File: src/rtl/lc3_mem_pkg.sv
// Shared types and constants for the LC-3 SRAM port arbiter.
package lc3_mem_pkg;

  typedef enum logic [1:0] {
    IDLE   = 2'd0,
    ACCESS = 2'd1,
    ACK    = 2'd2
  } state_t;

  // Grant encoding doubles as the SRAM-side mux select.
  localparam logic GRANT_CPU = 1'b0;
  localparam logic GRANT_DMA = 1'b1;

  localparam int DEF_ACCESS_CYCLES = 2;

endpackage

File: src/rtl/mux_2to1.sv
// Generic 2:1 multiplexer; i_sel=0 picks i_a, i_sel=1 picks i_b.
module mux_2to1 #(
  parameter int W = 1
) (
  input  logic         i_sel,
  input  logic [W-1:0] i_a,
  input  logic [W-1:0] i_b,
  output logic [W-1:0] o_y
);

  assign o_y = i_sel ? i_b : i_a;

endmodule

File: src/rtl/mem_port_arbiter.sv
// Round-robin arbiter sharing one LC-3 SRAM port between the CPU (req0)
// and the display/DMA engine (req1). Latches the winner's request, holds
// mem_ce for ACCESS_CYCLES cycles, then returns read data with a one-cycle ack.
module mem_port_arbiter
  import lc3_mem_pkg::*;
#(
  parameter int WIDTH         = 16,
  parameter int ACCESS_CYCLES = DEF_ACCESS_CYCLES
) (
  input  logic             Clk,
  input  logic             Reset_n,
  input  logic             req0,
  input  logic             we0,
  input  logic [WIDTH-1:0] addr0,
  input  logic [WIDTH-1:0] wdata0,
  output logic             ack0,
  input  logic             req1,
  input  logic             we1,
  input  logic [WIDTH-1:0] addr1,
  input  logic [WIDTH-1:0] wdata1,
  output logic             ack1,
  output logic [WIDTH-1:0] rdata,
  output logic             grant_sel,
  output logic             mem_ce,
  output logic             mem_we,
  output logic [WIDTH-1:0] mem_addr,
  output logic [WIDTH-1:0] mem_wdata,
  input  logic [WIDTH-1:0] mem_rdata,
  output logic             busy
);

  localparam int CW = 4;

  generate
    if (ACCESS_CYCLES < 1 || ACCESS_CYCLES > 15) begin : g_bad_cycles
      $error("mem_port_arbiter: ACCESS_CYCLES must be within 1..15");
    end
  endgenerate

  state_t           r_state, w_state_nxt;
  logic [CW-1:0]    r_cnt, w_cnt_nxt;
  logic             r_last_grant;
  logic             r_grant_sel;
  logic             r_we;
  logic [WIDTH-1:0] r_addr, r_wdata, r_rdata;

  logic             w_next_grant;
  logic             w_start;
  logic             w_done;
  logic [WIDTH-1:0] w_sel_addr, w_sel_wdata;
  logic             w_sel_we;

  // A lone requester always wins; on a tie the one not served last wins.
  assign w_next_grant = (req0 & req1) ? ~r_last_grant : req1;

  mux_2to1 #(.W(WIDTH)) u_mux_addr (
    .i_sel (w_next_grant),
    .i_a   (addr0),
    .i_b   (addr1),
    .o_y   (w_sel_addr)
  );

  mux_2to1 #(.W(WIDTH)) u_mux_wdata (
    .i_sel (w_next_grant),
    .i_a   (wdata0),
    .i_b   (wdata1),
    .o_y   (w_sel_wdata)
  );

  mux_2to1 #(.W(1)) u_mux_we (
    .i_sel (w_next_grant),
    .i_a   (we0),
    .i_b   (we1),
    .o_y   (w_sel_we)
  );

  // Next-state and access counter; requests are only looked at in IDLE.
  always_comb begin
    w_state_nxt = r_state;
    w_cnt_nxt   = r_cnt;
    w_start     = 1'b0;
    w_done      = 1'b0;
    unique case (r_state)
      IDLE: begin
        if (req0 | req1) begin
          w_state_nxt = ACCESS;
          w_cnt_nxt   = CW'(ACCESS_CYCLES - 1);
          w_start     = 1'b1;
        end
      end
      ACCESS: begin
        if (r_cnt == '0) begin
          w_state_nxt = ACK;
          w_done      = 1'b1;
        end else begin
          w_cnt_nxt = r_cnt - 1'b1;
        end
      end
      ACK:     w_state_nxt = IDLE;
      default: w_state_nxt = IDLE;
    endcase
  end

  // State and counter registers.
  always_ff @(posedge Clk or negedge Reset_n) begin
    if (!Reset_n) begin
      r_state <= IDLE;
      r_cnt   <= '0;
    end else begin
      r_state <= w_state_nxt;
      r_cnt   <= w_cnt_nxt;
    end
  end

  // Latch the winner at grant time so later input changes cannot disturb the access.
  always_ff @(posedge Clk or negedge Reset_n) begin
    if (!Reset_n) begin
      r_last_grant <= GRANT_DMA;
      r_grant_sel  <= GRANT_CPU;
      r_we         <= 1'b0;
      r_addr       <= '0;
      r_wdata      <= '0;
    end else if (w_start) begin
      r_last_grant <= w_next_grant;
      r_grant_sel  <= w_next_grant;
      r_we         <= w_sel_we;
      r_addr       <= w_sel_addr;
      r_wdata      <= w_sel_wdata;
    end
  end

  // Capture SRAM data on the last access cycle; held until the next capture.
  always_ff @(posedge Clk or negedge Reset_n) begin
    if (!Reset_n) r_rdata <= '0;
    else if (w_done) r_rdata <= mem_rdata;
  end

  assign mem_ce    = (r_state == ACCESS);
  assign mem_we    = (r_state == ACCESS) & r_we;
  assign busy      = (r_state != IDLE);
  assign ack0      = (r_state == ACK) & (r_grant_sel == GRANT_CPU);
  assign ack1      = (r_state == ACK) & (r_grant_sel == GRANT_DMA);
  assign grant_sel = r_grant_sel;
  assign mem_addr  = r_addr;
  assign mem_wdata = r_wdata;
  assign rdata     = r_rdata;

endmodule

File: config.mk
export PLATFORM = asap7
export DESIGN_NAME = mem_port_arbiter
export DESIGN_NICKNAME = d
export VERILOG_FILES = /design/src/rtl/lc3_mem_pkg.sv /design/src/rtl/mux_2to1.sv /design/src/rtl/mem_port_arbiter.sv
export SDC_FILE = /design/constraint.sdc
export NUM_CORES = 1
export LEC_CHECK = 0
export BUFFER_PORTS_ARGS = -buffer_cell BUFx4_ASAP7_75t_R
export CORE_ASPECT_RATIO = 0.7
export CORE_UTILIZATION = 45
export CORNER = WC
export CTS_CLUSTER_DIAMETER = 8
export DETAILED_ROUTE_END_ITERATION = 7
export GPL_TIMING_DRIVEN = 0
export PLACE_DENSITY_LB_ADDON = 0.25
export SETUP_SLACK_MARGIN = 2.0
export SLEW_MARGIN = 30
export SYNTH_ARGS = -nofsm -noshare
export SYNTH_HDL_FRONTEND = slang
export SYNTH_SLANG_ARGS = --single-unit
File: constraint.sdc
# times in ps, capacitances in fF
create_clock -name Clk -period 486 [get_ports Clk]
set_input_delay 145.8 -clock Clk [delete_from_list [all_inputs] [get_ports Clk]]
set_output_delay 145.8 -clock Clk [all_outputs]
set_load 10 [all_outputs]
[After elaboration in Yosys (flattened, before gate mapping)]
Cells that the tools add are included.
Widths: inputs -> output; s select.
Word-level totals
  bits in registers: 57
  latch bits: 0
  bits in writable memories: 0
  memory bits (read-only): 0
  bits of input ports: 86
  output and inout bits: 54
  logic and storage cells: 41
  memories kept: 0
Cells by class
  $add $sub $neg: 1
  $mul: 0
  divide/modulo/power cells: 0
  order comparisons: 0
  equal/unequal tests: 5
  shift-type cells: 0
  mux-type cells: 14
  bitwise gates (word level): 7
  reduce and logical (&&, ||, !) cells: 6
Operator list (count)
  $mux 16: 2
  $mux 4: 2
  $pmux 4 s2: 1
  $mux 1: 6
  $and 1x1->1: 4
  $logic_not 4->1: 1
  $mux 2: 2
  $ne 2x2->1 const B: 2
  $pmux 2 s2: 1
  $reduce_bool 2->1: 2
  $sub 4x1->4 const B: 1
  $reduce_and 3->1: 1
  $eq 2x1->1 const B: 1
  $eq 2x2->1 const B: 1
  $logic_not 2->1: 1
  $ne 2x1->1 const B: 1
  $not 1->1: 2
  $reduce_and 2->1: 1
  $or 1x1->1: 1

[Depth between registers and ports, before layout]
Gate-level depths: netlist of run 1.
  depth after elaboration: 3
  mapped depth: 6

[Hierarchy]
Synthesis of run 1 repeated with hierarchy kept, for this count alone.
Second synthesis, totals
  cells, all modules: 332
  area total of the unflattened synthesis: 44.440 um^2
By module, submodules not included
  mem_port_arbiter: times used 1, cells an instance 259, area each 37.558 um^2, seq. area each 21.608 um^2
  mux_2to1 (u_mux_addr ...): times used 2, cells an instance 35, area each 3.295 um^2, seq. area each 0.000 um^2
  mux_2to1 (u_mux_we): times used 1, cells an instance 3, area each 0.292 um^2, seq. area each 0.000 um^2

[Worst setup path after synthesis of run 1]
OpenSTA, ideal clock, no wires.
  path type: register to output
  start point: reg r_grant_sel, in the netlist grant_sel
  end point: out ack1
  arrival: 299.7 ps
  setup slack: 40.5 ps
  cell stages (with the launch flop): 3
  cell sequence: DFFASRHQNx1 INVx1 AND3x1
Between the ends
  longest elaborated chain between the ends: 1
RTL lines
  from (decl): RTL line mem_port_arbiter.sv:43  | logic r_grant_sel;
  from (signal assigned): RTL line mem_port_arbiter.sv:125  | r_grant_sel <= w_next_grant;
  $and 1x1->1: RTL line mem_port_arbiter.sv:142  | assign ack1 = (r_state == ACK) & (r_grant_sel == GRANT_DMA);
  to (decl): RTL line mem_port_arbiter.sv:21  | output logic ack1,
Every way passes these cells.

[Worst setup path in the final report of run 1]
  start point: reg r_state[1]
  end point: out ack1
Between the ends
  longest elaborated chain between the ends: 2
RTL lines
  from (decl): RTL line mem_port_arbiter.sv:40  | state_t r_state, w_state_nxt;
  from (signal assigned): RTL line mem_port_arbiter.sv:110  | r_state <= w_state_nxt;
  $eq 2x2->1: RTL line mem_port_arbiter.sv:142
  $and 1x1->1: RTL line mem_port_arbiter.sv:142
Every way passes these cells.

==> results.tsv, run 1 <==
metric	value	unit
outcome	finished clean	
top cells by count, synth	INVx1, DFFASRHQNx1, AO21x1	
Root Driver	BUFx4	
minimum hold slack	62.57	ps
CP peak stage delay	102	ps
Max-slew headroom	0.7010	
syn avg cell area	0.1455	µm²
share of layout cells above drive strength 1	0.5263	
chip height	10.18	µm
crit path kind	register to output port	
Row Count	30	
H-Tree Level Count	3	
core area	94.48	µm²
Die ar.	139.4	µm²
Worst setup SP type	register	
Required @ worst endpoint	340	ps
sequential area share after synthesis	0.5019	
vias in the first global route	3484	
CTS tree	built	
antenna cell count	0	
Hold Vio Cnt, Final	0	
Synth area leader	DFFASRHQNx1	
final setup skew	4.600	ps
CP bufs+invs	3	
worst slew pin tran	95.68	ps
DR vias	3475	
Fin Setup TNS	0	ps
Slowest-stage cell, CP	DFFASRHQNx1	
maximum fanout along the worst path	3	
Final min period	471.5	ps
WL M3	441	µm
clock-pin transition on the worst setup and hold timing paths	28	ps
RSZ-0062 raised after global routing	yes	
Yosys reg bits	57	
NumNets Final	597	
Fillers	525	
PortBufs	139	
routed len/inst	1.763	µm
Clock Sinks	57	
dominant cell by count in the synthesized netlist	INVx1	
worst skew pair latency	87	ps
first-pass GRT wire length	1599	µm
GRT Overall Usage	0.09126	
P&R area growth vs syn	49.34	%
DRC viols	0	
CP Cell Sequence	BUFx3 > INVx2 > AND3x1 > BUFx6f	
final setup fails	0	
drt pass-1 iters	3	
Starting Density	0.4557	
fin crit share	0.9701	
Clock Tree Buf Depth	2	
GRT overflow	0	
I/O pins	140	
Synth top area share	0.5019	
synth warn	1	
Final Max Slew Viols	0	
Cells after Synth	296	
maxcap violations	0	
post-synth cell types	26	
WL M2	387	µm
total CTS buffers	9	
Via-to-Cell Ratio	6.065	
critical path data arrival time	326	ps
DRT antenna net count	0	
Detail Route M4 WL	100	µm
HPWL after detailed placement	772.8	µm
routed wire length	1010	µm
cts hold-fix bufs	0	
cell family with most CP delay	flip-flops	
power density cells	13630	nW/µm²
Async SR Flop Fraction	1.000	
Post-Route Utilization	0.6806	
largest net degree at the start of global routing	58	
Starting DRT DRC Count	89	
Hold Path Class	input port to asynchronous set/reset pin	
GP Congestion	0.5532	
leakage	702.2	nW
Top FF cell, synth	DFFASRHQNx1	
peak supply drop	0.003247	V
FMAX	2121	MHz
Die Wd	13.69	µm
CP endpoint kind	output port	
cell area after synthesis	43.06	µm²
Synth area leaders	DFFASRHQNx1, OA22x2, AO21x1, AND2x2, INVx1	
logic make-up (layout without fill, tap and decap cells):
kind of cell    after synthesis  after routing  share of synthesized area
flops                        57             57                     0.5019
compound gates               98             98                     0.2580
other cells                   1             57                   0.001016
simple gates                 63             63                     0.1300
buf+inv                      77            238                     0.1090
power breakdown:
part / switching, W / total, W / internal [W] / leakage [nW]
Combinational: 0.000340 / 0.000581 / 0.000240 / 536
Clock: 0.0000354 / 0.0000790 / 0.0000436 / 25.7
Sequential: 0.0000257 / 0.000217 / 0.000191 / 140
placed cells by master (no fill, tap or decap), types with 3 or more instances in the layout:
master,netlist,routed
OA211x2,4,4
TIEHIx1,1,57
BUFx8,0,3
DFFASRHQNx1,57,57
NAND2x1,4,4
BUFx4f,2,4
AND2x2,34,34
BUFx2,10,16
BUFx6f,4,8
OA21x2,3,3
AO21x1,39,39
AO21x2,13,13
INVx1,58,56
BUFx4,0,143
OA22x2,32,32
AND3x1,3,3
NOR2x1,19,19
layer usage:
layer / part of all wire / track usage / up-vias
M1: - / - / 1328
M2: 0.38 / 0.1956 / 1799
M4: 0.099 / 0.03980 / 90
M3: 0.44 / 0.1676 / 258
M6: 0 / 0 / 0
M5: 0.080 / 0.04994 / 0
M7: 0 / 0 / -
state kept, by name, summed over array words and instances, names as in the netlist:
signal        cells
grant_sel         1
mem_addr         16
mem_wdata        16
r_last_grant      1
r_cnt             4
r_we              1
rdata            16
r_state           2
through the flow:
stage	power [W]	std cells	setup slack [ps]	cell area, µm²
final	0.0008766	573	14.52	64.30
after global routing	0.0009026	573	0.07100	64.30
after CTS	0.0008734	568	0.7054	63.42
after detailed placement	0.0007884	551	30.64	61.44
after global placement	0.0007839	551	29.89	61.44
after floorplan	0.0006534	352	40.52	45.50
cell type report:
class | instances | area, µm² | area share
Tie cell | 57 | 2.493 | 0.03878
Buffer | 19 | 2.158 | 0.03356
Tap cell | 60 | 1.750 | 0.02721
Clock buffer | 13 | 1.516 | 0.02358
Timing Repair Buffer | 148 | 15.50 | 0.2410
Multi-Input combinational cell | 161 | 16.71 | 0.2599
Sequential cell | 57 | 21.61 | 0.3361
Inverter | 58 | 2.566 | 0.03991
worst register-to-register path: stages (launching register included):
cell and delay [ps]:
DFFASRHQNx1 102, BUFx3 43, BUFx6f 29, NAND2x2 23, AO21x1 28, BUFx3 42
BUFx4f 46, AO21x1 30, OA22x2 33
repair_timing:
action / in CTS / in global routing
gates resized for setup: 6 / 5
setup buffers: 4 / 3
pin swaps: 0 / 0
setup endpoints to repair: 4 / 5
path summary, 6_finish.rpt:
kind,from,end,slack [ps],cells past startpoint
max,r_state[1],ack1,15,4
max reg2reg,r_state[1],mem_addr[5],81,8
min reg2reg,r_we,r_we,86,1
min in group Clk,r_we,r_we,86,1
max in group asynchronous,Reset_n,r_last_grant,326,2
min,Reset_n,mem_wdata[12],63,1
No activity file was read; power rests on OpenSTA's default activity.
==> run 2: changes to the inputs <==
clock period = 580 ps   (was 486 ps; I/O delays follow)
==> results.tsv, run 2 (synthesis gave the netlist of run 1 again) <==
metric	value	unit	change
outcome	finished clean		
DRC viols	0		unchanged
GRT overflow	0		unchanged
routed wire length	1009	µm	about the same
Clock Sinks	57		unchanged
fin crit share	0.9165		
vias in the first global route	3470		-0.40%
Row Count	30		unchanged
Final Max Slew Viols	0		unchanged
WL M3	441	µm	unchanged
CP peak stage delay	97	ps	-5 ps
cts hold-fix bufs	0		unchanged
maxcap violations	0		unchanged
routed len/inst	1.776	µm	+0.78%
power density cells	11400	nW/µm²	-16%
Clock Tree Buf Depth	2		unchanged
PortBufs	139		unchanged
Hold Vio Cnt, Final	0		unchanged
largest net degree at the start of global routing	58		unchanged
worst slew pin tran	95.30	ps	-0.3788 ps
crit path kind	register to output port		
Post-CTS Setup Bufs	2		-2
DR vias	3452		-0.66%
Final min period	531.6	ps	
WL M2	390	µm	+0.78%
cells resized by post-CTS repair	0		-6
CP endpoint kind	output port		
Worst setup SP type	register		
Die Wd	13.69	µm	unchanged
core area	94.48	µm²	unchanged
drt pass-1 iters	2		-1
Slowest-stage cell, CP	DFFASRHQNx1		
I/O pins	140		unchanged
share of layout cells above drive strength 1	0.5177		-0.008599
Starting Density	0.4557		unchanged
cell family with most CP delay	buffers and inverters		
chip height	10.18	µm	unchanged
leakage	686.5	nW	-2.2%
Die ar.	139.4	µm²	unchanged
P&R area growth vs syn	47.85	%	
CTS tree	built		
CP most frequent cell	INVx1		
placed cell count	551		unchanged
GP Congestion	0.5532		unchanged
Detail Route M4 WL	96	µm	-4.0%
final setup skew	4.526	ps	-0.07342 ps
final setup fails	0		unchanged
Root Driver	BUFx4		
most frequent cells in the layout	BUFx4, INVx1, DFFASRHQNx1, TIEHIx1, AO21x1		
Post-Layout Cell Count	568		-0.87%
critical path data arrival time	358	ps	+32 ps
Hold Path Class	register to register		
CP bufs+invs	3		unchanged
H-Tree Level Count	3		unchanged
RSZ-0062 raised after global routing	no		
total CTS buffers	9		unchanged
NumNets Final	592		-0.84%
most common cell after layout, fill and taps aside	BUFx4		
CP Cell Sequence	INVx1 > NAND2x1 > INVx1 > BUFx4		
Starting DRT DRC Count	77		-13%
clock-pin transition on the worst setup and hold timing paths	28	ps	about the same
peak supply drop	0.002752	V	-15%
Required @ worst endpoint	406	ps	+66 ps
GRT Overall Usage	0.09121		about the same
HPWL after detailed placement	772.8	µm	unchanged
antenna cell count	0		unchanged
Fin Setup TNS	0	ps	unchanged
worst skew pair latency	87	ps	about the same
DRT antenna net count	0		unchanged
Max-slew headroom	0.7022		+0.001184
maximum fanout along the worst path	6		+3
r2r setup slk	193	ps	+113 ps
first-pass GRT wire length	1596	µm	-0.19%
FMAX	1881	MHz	
Via-to-Cell Ratio	6.077		+0.21%
==> run 2: changes by cell type in the layout (fill, tap and decap cells not counted), sizes merged <==
cell	before	now
BUF	180	175
==> run 2: power breakdown <==
part | internal (W) | switching, W
clock network | 0.0000366 | 0.0000294
registers | 0.000160 | 0.0000215
logic | 0.000195 | 0.000282
==> run 2: per-stage QoR <==
stage / setup slack, ps / instance area (µm²) / total power, W / util / hold slack [ps]
2_1_floorplan: 106.3 / 45.50 / 0.0005476 / - / 83.18
3_3_place_gp: 95.69 / 61.44 / 0.0006570 / 0.6503 / 86.74
3_5_place_dp: 96.44 / 61.44 / 0.0006608 / 0.6503 / 86.96
4_1_cts: 40.53 / 63.10 / 0.0007281 / 0.6679 / 86.62
5_1_grt: 23.26 / 63.66 / 0.0007476 / 0.6738 / 84.13
6_report: 48.42 / 63.66 / 0.0007254 / 0.6738 / 85.99
==> run 2: final timing paths <==
| path | endpoint | from | depth (start not counted) |
|---|---|---|---|
| worst min-delay path | r_we | r_we | 1 |
| worst min register to register | r_we | r_we | 1 |
| min in group asynchronous | mem_wdata[12] | Reset_n | 1 |
| max in group asynchronous | r_last_grant | Reset_n | 2 |
| worst max register to register | mem_addr[5] | r_state[1] | 7 |
| worst max-delay path | mem_ce | r_state[0] | 4 |
==> run 2: layout make-up <==
cell class	count	area, µm²
buffer	19	2.158
clock buffer	13	1.516
fill	532	30.82
inverter	58	2.537
multi-input combinational	161	16.71
sequential	57	21.61
tap	60	1.750
tie	57	2.493
timing repair buffer	143	14.89
==> run 2: routing by layer <==
metal	vias to the layer above	track usage	part of all wire
M7	-	0	0
M6	0	0	0
M5	0	0.05025	0.079
M4	88	0.03924	0.095
M3	247	0.1673	0.44
M2	1799	0.1959	0.39
M1	1318	-	-
